`src/rtl/bch3d_64_pkg.sv`:
```
// rtl/bch3d_64_pkg.sv - shared constants, status codes and FSM state type for the bch3d_64 decoder controller
// Contents: CODE_W/DATA_W widths, STAT_* response encodings, state_t, classify() flag-to-status helper.
package bch3d_64_pkg;

    localparam int CODE_W = 79;
    localparam int DATA_W = 64;

    localparam logic [1:0] STAT_CLEAN   = 2'b00;
    localparam logic [1:0] STAT_CORR    = 2'b01;
    localparam logic [1:0] STAT_UNCORR  = 2'b10;
    localparam logic [1:0] STAT_TIMEOUT = 2'b11;

    typedef enum logic [1:0] {
        ST_IDLE  = 2'd0,
        ST_ISSUE = 2'd1,
        ST_WAIT  = 2'd2,
        ST_RESP  = 2'd3
    } state_t;

    // A detection the decoder could not correct is treated like a fatal error.
    function automatic logic [1:0] classify(input logic corr, input logic detec, input logic fatal);
        if (fatal || (detec && !corr)) begin
            return STAT_UNCORR;
        end
        if (corr) begin
            return STAT_CORR;
        end
        return STAT_CLEAN;
    endfunction

endpackage

```
`src/rtl/bch3d_64_dec_ctrl_if.sv`:
```
// rtl/bch3d_64_dec_ctrl_if.sv - requester and decoder-side signal bundle of the decoder controller
// Signals: req_valid/req_code0/req_code1 -> req_ack/resp_data/resp_status (requesters),
//          dec_enable/dec_code -> dec_data/dec_valid/dec_err_* (decoder).
// Modports: slave = controller view, master = environment (requesters + decoder) view.
interface bch3d_64_dec_ctrl_if;
    import bch3d_64_pkg::*;

    logic [1:0]        req_valid;
    logic [0:CODE_W-1] req_code0;
    logic [0:CODE_W-1] req_code1;
    logic [1:0]        req_ack;
    logic [0:DATA_W-1] resp_data;
    logic [1:0]        resp_status;
    logic              dec_enable;
    logic [0:CODE_W-1] dec_code;
    logic [0:DATA_W-1] dec_data;
    logic              dec_valid;
    logic              dec_err_corr;
    logic              dec_err_detec;
    logic              dec_err_fatal;

    modport slave (
        input  req_valid, req_code0, req_code1,
        input  dec_data, dec_valid, dec_err_corr, dec_err_detec, dec_err_fatal,
        output req_ack, resp_data, resp_status, dec_enable, dec_code
    );

    modport master (
        output req_valid, req_code0, req_code1,
        output dec_data, dec_valid, dec_err_corr, dec_err_detec, dec_err_fatal,
        input  req_ack, resp_data, resp_status, dec_enable, dec_code
    );

endinterface

```
`src/rtl/bch3d_rr_arb2.sv`:
```
// rtl/bch3d_rr_arb2.sv - two-way round-robin grant with pointer update on advance
// Ports: clk, reset_n (async, active low), req[1:0], advance, served (index just completed),
//        gnt_idx (selected requester), gnt_any (some request present).
module bch3d_rr_arb2 (
    input  logic       clk,
    input  logic       reset_n,
    input  logic [1:0] req,
    input  logic       advance,
    input  logic       served,
    output logic       gnt_idx,
    output logic       gnt_any
);

    logic ptr;

    assign gnt_any = |req;

    // The pointer only matters under contention; a lone request always wins.
    always_comb begin
        gnt_idx = req[1];
        if (req == 2'b11) begin
            gnt_idx = ptr;
        end
    end

    always_ff @(posedge clk or negedge reset_n) begin
        if (!reset_n) begin
            ptr <= 1'b0;
        end else if (advance) begin
            ptr <= ~served;
        end
    end

endmodule

```
`src/rtl/bch3d_64_dec_ctrl.sv`:
```
// rtl/bch3d_64_dec_ctrl.sv - arbitrates two requesters onto one bch3d_64_dec decoder with timeout and error counters
// Ports: clk, reset_n (async, active low), bus (requester + decoder bundle, slave view),
//        cnt_clr (sync clear), cnt_corr/cnt_uncorr (saturating statistics), busy (not IDLE).
module bch3d_64_dec_ctrl
    import bch3d_64_pkg::*;
#(
    parameter int CNT_W   = 16,
    parameter int TIMEOUT = 15
) (
    input  logic               clk,
    input  logic               reset_n,
    bch3d_64_dec_ctrl_if.slave bus,
    input  logic               cnt_clr,
    output logic [CNT_W-1:0]   cnt_corr,
    output logic [CNT_W-1:0]   cnt_uncorr,
    output logic               busy
);

    localparam logic [7:0] TMR_LAST = 8'(TIMEOUT - 1);

    state_t     state;
    state_t     state_nx;
    logic       gnt_idx;
    logic       gnt_any;
    logic       cur_idx;
    logic [7:0] tmr;

    bch3d_rr_arb2 u_arb (
        .clk     (clk),
        .reset_n (reset_n),
        .req     (bus.req_valid),
        .advance (state == ST_RESP),
        .served  (cur_idx),
        .gnt_idx (gnt_idx),
        .gnt_any (gnt_any)
    );

    always_ff @(posedge clk or negedge reset_n) begin
        if (!reset_n) begin
            state <= ST_IDLE;
        end else begin
            state <= state_nx;
        end
    end

    always_comb begin
        state_nx       = state;
        bus.dec_enable = 1'b0;
        bus.req_ack    = 2'b00;
        busy           = (state != ST_IDLE);
        case (state)
            ST_IDLE: begin
                if (gnt_any) begin
                    state_nx = ST_ISSUE;
                end
            end
            ST_ISSUE: begin
                bus.dec_enable = 1'b1;
                state_nx       = ST_WAIT;
            end
            ST_WAIT: begin
                if (bus.dec_valid || (tmr == TMR_LAST)) begin
                    state_nx = ST_RESP;
                end
            end
            ST_RESP: begin
                bus.req_ack = cur_idx ? 2'b10 : 2'b01;
                state_nx    = ST_IDLE;
            end
            default: state_nx = ST_IDLE;
        endcase
    end

    // Response registers load on the WAIT->RESP edge, so they change exactly
    // as the ack appears and hold afterwards.
    always_ff @(posedge clk or negedge reset_n) begin
        if (!reset_n) begin
            cur_idx         <= 1'b0;
            tmr             <= 8'd0;
            bus.dec_code    <= '0;
            bus.resp_data   <= '0;
            bus.resp_status <= STAT_CLEAN;
        end else begin
            case (state)
                ST_IDLE: begin
                    if (gnt_any) begin
                        cur_idx      <= gnt_idx;
                        bus.dec_code <= gnt_idx ? bus.req_code1 : bus.req_code0;
                    end
                end
                ST_ISSUE: tmr <= 8'd0;
                ST_WAIT: begin
                    if (bus.dec_valid) begin
                        bus.resp_data   <= bus.dec_data;
                        bus.resp_status <= classify(bus.dec_err_corr, bus.dec_err_detec,
                                                    bus.dec_err_fatal);
                    end else begin
                        tmr <= tmr + 8'd1;
                        if (tmr == TMR_LAST) begin
                            bus.resp_data   <= '0;
                            bus.resp_status <= STAT_TIMEOUT;
                        end
                    end
                end
                default: ;
            endcase
        end
    end

    always_ff @(posedge clk or negedge reset_n) begin
        if (!reset_n) begin
            cnt_corr   <= '0;
            cnt_uncorr <= '0;
        end else if (cnt_clr) begin
            cnt_corr   <= '0;
            cnt_uncorr <= '0;
        end else if (state == ST_RESP) begin
            if ((bus.resp_status == STAT_CORR) && (cnt_corr != {CNT_W{1'b1}})) begin
                cnt_corr <= cnt_corr + CNT_W'(1);
            end
            // Both uncorrectable and timeout encodings have the top bit set.
            if (bus.resp_status[1] && (cnt_uncorr != {CNT_W{1'b1}})) begin
                cnt_uncorr <= cnt_uncorr + CNT_W'(1);
            end
        end
    end

endmodule

```
`src/flat_wrapper.sv`:
```
// flat-port wrapper written by rule: the top's interface ports become plain ports
module bch3d_64_dec_ctrl_flat import bch3d_64_pkg::*;
#(
    parameter int CNT_W   = 16,
    parameter int TIMEOUT = 15
)
  (clk, reset_n, cnt_clr, cnt_corr, cnt_uncorr, busy, bus_req_valid, bus_req_code0, bus_req_code1, bus_dec_data, bus_dec_valid, bus_dec_err_corr, bus_dec_err_detec, bus_dec_err_fatal, bus_req_ack, bus_resp_data, bus_resp_status, bus_dec_enable, bus_dec_code);
  bch3d_64_dec_ctrl_if bus_i ();
  input  logic clk;
  input  logic reset_n;
  input  logic cnt_clr;
  output logic [CNT_W-1:0] cnt_corr;
  output logic [CNT_W-1:0] cnt_uncorr;
  output logic busy;
  input wire logic [$bits(bus_i.req_valid)-1:0] bus_req_valid;
  input wire logic [$bits(bus_i.req_code0)-1:0] bus_req_code0;
  input wire logic [$bits(bus_i.req_code1)-1:0] bus_req_code1;
  input wire logic [$bits(bus_i.dec_data)-1:0] bus_dec_data;
  input wire logic [$bits(bus_i.dec_valid)-1:0] bus_dec_valid;
  input wire logic [$bits(bus_i.dec_err_corr)-1:0] bus_dec_err_corr;
  input wire logic [$bits(bus_i.dec_err_detec)-1:0] bus_dec_err_detec;
  input wire logic [$bits(bus_i.dec_err_fatal)-1:0] bus_dec_err_fatal;
  output wire logic [$bits(bus_i.req_ack)-1:0] bus_req_ack;
  output wire logic [$bits(bus_i.resp_data)-1:0] bus_resp_data;
  output wire logic [$bits(bus_i.resp_status)-1:0] bus_resp_status;
  output wire logic [$bits(bus_i.dec_enable)-1:0] bus_dec_enable;
  output wire logic [$bits(bus_i.dec_code)-1:0] bus_dec_code;
  assign bus_i.req_valid = bus_req_valid;
  assign bus_i.req_code0 = bus_req_code0;
  assign bus_i.req_code1 = bus_req_code1;
  assign bus_i.dec_data = bus_dec_data;
  assign bus_i.dec_valid = bus_dec_valid;
  assign bus_i.dec_err_corr = bus_dec_err_corr;
  assign bus_i.dec_err_detec = bus_dec_err_detec;
  assign bus_i.dec_err_fatal = bus_dec_err_fatal;
  assign bus_req_ack = bus_i.req_ack;
  assign bus_resp_data = bus_i.resp_data;
  assign bus_resp_status = bus_i.resp_status;
  assign bus_dec_enable = bus_i.dec_enable;
  assign bus_dec_code = bus_i.dec_code;
  bch3d_64_dec_ctrl #(.CNT_W(CNT_W), .TIMEOUT(TIMEOUT)) u_core (.clk(clk), .reset_n(reset_n), .bus(bus_i), .cnt_clr(cnt_clr), .cnt_corr(cnt_corr), .cnt_uncorr(cnt_uncorr), .busy(busy));
endmodule
```
`config.mk`:
```
export PLATFORM = ihp-sg13g2
export DESIGN_NAME = bch3d_64_dec_ctrl_flat
export DESIGN_NICKNAME = d
export VERILOG_FILES = /design/src/rtl/bch3d_64_pkg.sv /design/src/rtl/bch3d_64_dec_ctrl_if.sv /design/src/rtl/bch3d_rr_arb2.sv /design/src/rtl/bch3d_64_dec_ctrl.sv /design/src/flat_wrapper.sv
export SDC_FILE = /design/constraint.sdc
export NUM_CORES = 1
export LEC_CHECK = 0
export BUFFER_PORTS_ARGS = -buffer_cell sg13g2_buf_4
export CORE_ASPECT_RATIO = 0.6
export CORE_UTILIZATION = 51
export CTS_BUF_LIST = sg13g2_buf_4 sg13g2_buf_8
export CTS_CLUSTER_DIAMETER = 50
export CTS_CLUSTER_SIZE = 7
export DETAILED_ROUTE_END_ITERATION = 8
export GPL_ROUTABILITY_DRIVEN = 0
export PLACE_DENSITY = 0.84
export SYNTH_ARGS = -nofsm -noshare
export SYNTH_HDL_FRONTEND = slang
export SYNTH_SLANG_ARGS = --single-unit
```
`constraint.sdc`:
```
create_clock -name clk -period 1.6 [get_ports clk]
set_input_delay 0 -clock clk [delete_from_list [all_inputs] [get_ports clk]]
set_output_delay 0 -clock clk [all_outputs]
set_load 0.03 [all_outputs]
```
======== Word-level counts from Yosys, hierarchy flattened ========
Index checks and enable logic that the tools add are counted.
storage, ports and cells
  bits in registers ....................... 189
  output and inout port bits .............. 181
operators by class
  $add $sub $neg .......................... 3
  equality and inequality tests ........... 11
  muxes and demuxes ....................... 31
  bitwise gates (word level) .............. 1
  reductions and logical operators ........ 20
operators with widths
  kind                                                  number
  2-to-1 mux 64 bit                                     2
  2-to-1 mux 16 bit                                     6
  2-to-1 mux 79 bit                                     1
  adder 16 x 1 -> 16 bit (second input constant)        2
  != test 16 bit (second input constant)                2
  2-to-1 mux 2 bit                                      10
  one-hot mux 8 bit (2 select lines)                    1
  AND reduction 2 bit                                   6
  nonzero test 2 bit                                    6
  2-to-1 mux 1 bit                                      9
  adder 8 x 1 -> 8 bit (second input constant)          1
  equality test 8 x 4 -> 1 bit (second input constant)  1
  2-to-1 mux 8 bit                                      1
  one-hot mux 2 bit (4 select lines)                    1
  equality test 2 bit (second input constant)           3
  equality test 2 x 1 -> 1 bit (second input constant)  2
  != test 2 x 1 -> 1 bit (second input constant)        2
  logical AND 1 bit                                     3
  logical NOT 2 bit                                     1
  logical OR 1 bit                                      2
  != test 2 bit (second input constant)                 1
  OR reduction 2 bit                                    1
  logical NOT 1 bit                                     1
  NOT 1 bit                                             1

======== Logic depth before layout (Yosys ltp) ========
Gate-level depths: netlist of the first run.
  depth after elaboration ................. 12
  mapped depth ............................ 8
  depth with buffers taken out ............ 4

======== Hierarchy ========
From an unflattened synthesis of the first run, not the netlist that was laid out.
unflattened totals
  cell total of the unflattened synthesis .. 919
  area total of the unflattened synthesis .. 15786.4 um^2
modules (own cells, without submodules)
  module             times used  cells an instance  area each (um^2)  sequential area each (um^2)
  bch3d_64_dec_ctrl  1           913                15686.6           9209.9
  bch3d_rr_arb2      1           6                  99.8              49.0

======== Worst setup path after synthesis of the first run ========
OpenSTA, ideal clock, no wires.
  path kind ............................... register to register
  start ................................... register u_core.cnt_corr[4]
  end ..................................... register u_core.cnt_corr[10]
  data arrival time ....................... 1104 ps
  required time ........................... 1478 ps
  setup slack ............................. 374 ps
  cell stages (with the launch flop) ...... 7
  clock period less this slack ............ 1226 ps
  path through ............................ dfrbpq_1 > nand3_1 > buf_1 > or4_1 > buf_2 > nor4_2 > mux2_1
on the way
  cells in the longest elaborated chain, start to end .. 4
ends and longest elaborated chain
  element                                                          RTL line                                            text
  start, declared                                                  bch3d_64_dec_ctrl.sv:14                             output logic [CNT_W-1:0] cnt_corr,
  start signal, assigned                                           bch3d_64_dec_ctrl.sv:119                            cnt_corr <= cnt_corr + CNT_W'(1);
  adder 16 x 1 -> 16 bit / != test 16 bit (equally long branches)  bch3d_64_dec_ctrl.sv:119, bch3d_64_dec_ctrl.sv:118
  2-to-1 mux 16 bit / logical AND 1 bit (equally long branches)    bch3d_64_dec_ctrl.sv:118                            if ((bus.resp_status == STAT_CORR) && (cnt_corr != {CNT_W{1'b1}})) begin
  2-to-1 mux 16 bit / nonzero test 2 bit (equally long branches)   n/a
  2-to-1 mux 16 bit / AND reduction 2 bit (equally long branches)  n/a
Parallel ways exist; a longest one is shown, timed or not. The select of a mux whose other input is x is not followed.
A chain may end at the register's enable or synchronous reset.

======== Worst setup path in the final report of the first run ========
  start ................................... register u_core.u_arb.ptr
  end ..................................... register u_core.bus.dec_code[5] (netlist name)
on the way
  cells in the longest elaborated chain, start to end .. 2
ends and longest elaborated chain
  element                 RTL line                 text
  start, declared         bch3d_rr_arb2.sv:14      logic ptr;
  start signal, assigned  bch3d_rr_arb2.sv:30      ptr <= ~served;
  2-to-1 mux 1 bit        bch3d_rr_arb2.sv:21      if (req == 2'b11) begin
  2-to-1 mux 79 bit       bch3d_64_dec_ctrl.sv:88  bus.dec_code <= gnt_idx ? bus.req_code1 : bus.req_code0;
Every way passes these cells.

==> results.toml, run 1 <==
[run_status]
status = "finished with violations"
violations = "fanout limit"

[clock_network]
cts_tree = "built"
clock_sinks = 189
cts.root.buffer_cell = "buf_8"
clockBufferDepth = 3
numCtsBuffers = 49
clk_pin_slew_worst_paths_ps = 30
cts_max_level = 5
clk_latency_ps = 310

[critical_path]
crit_type = "reg2reg"
endpoint_kind = "flop"
start_kind = "flop"
cp.arrival_ps = 1720
crit_required_ps = 1780
cp_max_fo = 7

[layout]
drive_gt1_share_pct = 32.01
fill_cells = 837
fin_util_pct = 86.76
nets = 1786
stdcell_count = 1556
n_antenna_cell = 0
design_area_um2 = 27370
area.growth.synth_to_final_pct = 65.62

[timing]
fin_worst_skew_ps = 10.27
hold_viol = 0
tightest_slew_ps = 459.0
fmax_mhz = 648.3
min_period_ps = 1543
relSlewSlack_pct = 81.69
rsz0062_at_grt = "yes"
drv_fanout = 1
finalCritPeriodShare_pct = 96.41
finalSetupViolCount = 0
slew_violations = 0

[synthesis]
synth_nets = 1071
synth_area_leaders = "dfrbpq_1 (56%), mux2_1 (18%), o21ai_1 (4.9%)"
synth_compound_area_share_pct = 7.125
netlist_area_um2 = 16530
ys_warn_count = 1
synth.yosys.seq_area_share_pct = 56.03
synth_flop_cell = "dfrbpq_1"
synth_comb_area_leader = "multiplexers"
ys_types = 31
synth_common_cells = "dfrbpq_1 (189), mux2_1 (166), o21ai_1 (90)"
synth_top_cell_by_area = "dfrbpq_1"
synth_simple_gate_area_share_pct = 11.61
synthXorXnorAreaFrac_pct = 0
synth_top_area_share_pct = 56.03
synth_most_common_cell = "dfrbpq_1"
synthMuxAreaShare_pct = 18.23
avgSynthCellArea_um2 = 19.67
synth_seq_cells = 189
synthCells = 840

[place]
dpl-instance-area_um2 = 22630
dpl.hpwl_um = 35130
place_inst = 1290
io_buffer_count = 411

[pwr]
vdd_ir_drop_max_v = 0.01332
leakagePower_nw = 613.2
p_per_area_nw_per_um2 = 793.2

[global_routing]
grt_max_degree = 17
grt_usage_pct = 15.42
busiest_layer = "Metal2"
grt_overflow = 0
grt_util_metal4_pct = 1.118
antenna_found_initial = 0
metal2_usage_pct = 43.06
grt_pass1_vias = 9611
grt.metal3_usage_pct = 20.28
grt_pass1_wl_um = 81060

[drt]
drt_iter0_drc = 858
first_pass_iters = 5
finalWirelength_um = 58070
vias_per_cell = 6.339
vias = 9863
wire_per_inst_um = 37.32
drc = 0
antenna_left = 0

[floorplan]
die_h_um = 174.4
core_area_um2 = 31550
tap_cells = 0
die_w_um = 267.4
start_util_pct = 52.38
die-area_um2 = 46640
io_pins = 412
num_rows = 36

[hold_path]
hp-class = "in2reg"

[run]
drv_cap = 0
stage by stage:
| stage | power (mW) | setup WS (ps) | hold WS (ps) | TNS (ps) |
|---|---|---|---|---|
| floorplan | 13.63 | 374.3 | 95.57 | 0 |
| global placement | 16.83 | 307.2 | 158.9 | 0 |
| detailed placement | 17.00 | 184.2 | 162.1 | 0 |
| CTS | 21.04 | 9.329 | 0.08318 | 0 |
| global route | 22.40 | -12.30 | -2.951 | -54.65 |
| finish | 21.71 | 57.49 | 3.463 | 0 |
cell type report:
class                   instances  area [um2]  area share [%]
repair buffers                725       10360           37.85
inverters                      86       468.1           1.710
multi-input cells             504        6113           22.33
clock buffers                  49        1156           4.223
flip-flops and latches        189        9259           33.83
clock inverters                 3       16.33         0.05966
critical path, stage by stage (launching register included):
cell	delay, ps
dfrbpq_1	170
o21ai_1	170
buf_8	150
buf_1	190
mux2_1	210
dlygate4sd3_1	400
mux2_1	130
per-layer routing:
layer	wire, um	vias up
Metal2	33000	4912
Metal4	3756	5
Metal1	-	4440
Metal5	37	-
Metal3	21280	506
sequential cells by signal, summed over array words and instances, names as in the netlist:
signal,count
u_core.tmr,8
u_core.bus.dec_code,79
u_core.bus.resp_status,2
u_core.state,2
u_core.bus.resp_data,64
u_core.cnt_corr,16
u_core.cur_idx,1
u_core.u_arb.ptr,1
u_core.cnt_uncorr,16
cell families (layout without fill, tap and decap cells):
kind of cell | count (synthesis) | count (layout)
mux | 166 | 166
compound gates | 127 | 127
buf+inv | 147 | 863
flops | 189 | 189
simple gates | 211 | 211
power breakdown:
part           switching, mW  internal, mW
registers              0.954          8.97
logic                   4.14          3.92
clock network           1.48          2.25
total                   6.57          15.1
worst paths after layout:
kind	slack (ps)	end	startpoint	depth (start not counted)
hold reg to reg	300	u_core.bus.resp_data[32]	u_core.bus.resp_data[32]	2
max in group asynchronous	640	u_core.bus.dec_code[67]	reset_n	5
hold / removal	3	u_core.bus.dec_code[22]	bus_req_code0[56]	3
min in group asynchronous	310	u_core.state[0]	reset_n	2
setup / recovery	60	u_core.bus.dec_code[5]	u_core.u_arb.ptr	6
setup reg to reg	60	u_core.bus.dec_code[5]	u_core.u_arb.ptr	6
placed cells by master, fill, tap and decap left out, drive strengths merged:
cell	Yosys	layout
buf	61	560
dlygate4sd3	0	214
dfrbpq	189	189
mux2	166	166
o21ai	90	90
inv	86	89
nand2	79	79
a21oi	29	29
nor2	26	26
nor3	23	23
nand3	16	16
nor2b	11	11
nand4	11	11
nor4	9	9
and2	6	6
or2	5	5
nand2b	5	5
and4	5	5
and3	5	5
or3	5	5
a22oi	4	4
nand3b	3	3
a21o	2	2
a221oi	2	2
or4	2	2
timing repair:
action / CTS / global route
endpoints found under the hold margin: 137 / 8
hold buffers: 199 / 15
resized for setup: 0 / 15
setup endpoints to repair: 0 / 27
setup buffers: 0 / 0
(Power assumes the default switching activity.)
==> inputs of run 2 (changes only) <==
- CORE_MARGIN: not set -> 35
==> run 2 against run 1 <==
Net effect:
- the run still ends with fanout limit unresolved
- critical path depth stayed put
- sequential share of layout area rose by 0.51 points
- global-route usage is 2.8 points lower
- largest cell class unchanged
- maximum frequency shrank 1.1%
- first-iteration DRC count increased by 9.7%
- total power rose by 0.20%
- via count fell by 1.8%
- die area increased by 36%
- count of clock-buffer cells in the layout is the same
==> results.toml, run 2 (synthesized netlist as in run 1, its figures left out) <==
[run_status]
status = "finished with violations"
violations = "fanout limit"

[layout]
fin_util_pct = 85.28
fill_cells = 864
largest_register_ffs = 79
area.growth.synth_to_final_pct = 63.14
drive_gt1_share_pct = 31.94
design_area_um2 = 26960
top_register = "u_core.bus.dec_code"
nets = 1764
stdcell_count = 1534
layout_commonest_cell = "buf_4"
mostFrequentLayoutCells = "buf_4 (418), dlygate4sd3_1 (190), dfrbpq_1 (189)"
n_antenna_cell = 0
reg_top3 = "u_core.bus.dec_code: 79 flops, u_core.bus.resp_data: 64 flops"

[critical_path]
cp_slowest_stage_delay_ps = 400
endpoint_kind = "flop"
cp_common_cell = "mux2_1"
cp.arrival_ps = 1740
crit_required_ps = 1780
startpoint = "u_core.u_arb.ptr"
start_kind = "flop"
path_cells = "o21ai_1, buf_8, buf_1, mux2_1, dlygate4sd3_1, mux2_1"
crit_type = "reg2reg"
cp_max_fo = 8
critical_path_buf_inv_count = 3
r2r_cells = 6
r2r-start = "u_core.u_arb.ptr"
slowest_stage = "dlygate4sd3_1"
reg2reg_to = "u_core.bus.dec_code[3]"
reg2reg_slack_ps = 40
crit_family = "buffers and inverters"
cp.depth = 6

[drt]
antenna_left = 0
drt_iter0_drc = 941
vias_per_cell = 6.316
dr_wl_metal4_um = 3959
metal3_length_um = 24400
drt-metal2-wl_um = 36430
wire_per_inst_um = 42.26
dr.max_layer_used = "Metal5"
first_pass_iters = 5
finalWirelength_um = 64820
vias = 9688
drc = 0

[run]
drv_cap = 0

[clock_network]
clockBufferDepth = 3
clock_sinks = 189
clk_latency_ps = 310
numCtsBuffers = 49
cts_max_level = 5
clk_pin_slew_worst_paths_ps = 30
cts_tree = "built"
cts.root.buffer_cell = "buf_8"

[place]
io_buffer_count = 411
preCtsSetupSlack_ps = 224.6
dpl.hpwl_um = 42200
dpl-instance-area_um2 = 22620
place_inst = 1290

[floorplan]
core_area_um2 = 31610
die-area_um2 = 63330
num_rows = 36
die_h_um = 209.4
start_util_pct = 52.27
die_w_um = 302.4
io_pins = 412
tap_cells = 0

[timing]
relSlewSlack_pct = 82.51
fin_worst_skew_ps = 12.93
fmax_mhz = 641.1
finalSetupViolCount = 0
slew_violations = 0
hold_slack_ps = 17.60
drv_fanout = 1
finalCritPeriodShare_pct = 97.49
tns_ps = 0
hold_viol = 0
min_period_ps = 1560
setup_ws_ps = 40.10
tightest_slew_ps = 438.6

[pwr]
leakagePower_nw = 630.7
p_per_area_nw_per_um2 = 806.9
vdd_ir_drop_max_v = 0.01687
p_total_mw = 21.75

[hold_path]
hold_depth = 3
worstHoldStart = "bus_req_code0[13]"
worstHoldEndpoint = "u_core.bus.dec_code[65]"
hp-class = "in2reg"

[global_routing]
grt_usage_pct = 12.62
grt_overflow = 0
grt_max_degree = 17
grt_pass1_vias = 9721
antenna_found_initial = 0
grt_pass1_wl_um = 87930
-- run 2: worst max path at each step --
| stage | to | slack (ps) |
|---|---|---|
| 2_1_floorplan | u_core.cnt_corr[10] | 370 |
| 3_5_place_dp | u_core.bus.resp_data[24] | 220 |
| 3_3_place_gp | u_core.bus.resp_data[44] | 290 |
| 6_report | u_core.bus.dec_code[3] | 40 |
| 4_1_cts | u_core.bus.dec_code[55] | 10 |
| 5_1_grt | u_core.bus.dec_code[3] | -30 |
-- run 2: final cells by class --
class	instances	area [um2]	area share, %
clock inverters	3	16.33	0.06057
multi-input cells	504	6115	22.68
flip-flops and latches	189	9259	34.34
inverters	86	468.1	1.736
repair buffers	703	9947	36.89
clock buffers	49	1156	4.287
-- run 2: what timing repair did --
item                                   4_1_cts  5_1_grt
endpoints found under the hold margin      136        2
setup endpoints to repair                    0       31
setup buffers                                0        1
gates resized for setup                      0        9
hold buffers                               187        4
-- run 2: worst register-to-register path, stage by stage, from the launching register on --
cell and delay (ps):
dfrbpq_1 180, o21ai_1 140, buf_8 130, buf_1 220
mux2_1 220, dlygate4sd3_1 400, mux2_1 140
-- run 2: where the power goes --
group	internal, mW	switching (mW)
Sequential	8.97	0.934
Combinational	3.85	4.28
Clock	2.25	1.46
Total	15.1	6.68
-- run 2: layer usage --
layer | track usage (%) | vias up
Metal1 | - | 4390
Metal2 | 34.40 | 4794
Metal3 | 17.07 | 498
Metal4 | 0.6786 | 6
Metal5 | 0 | -
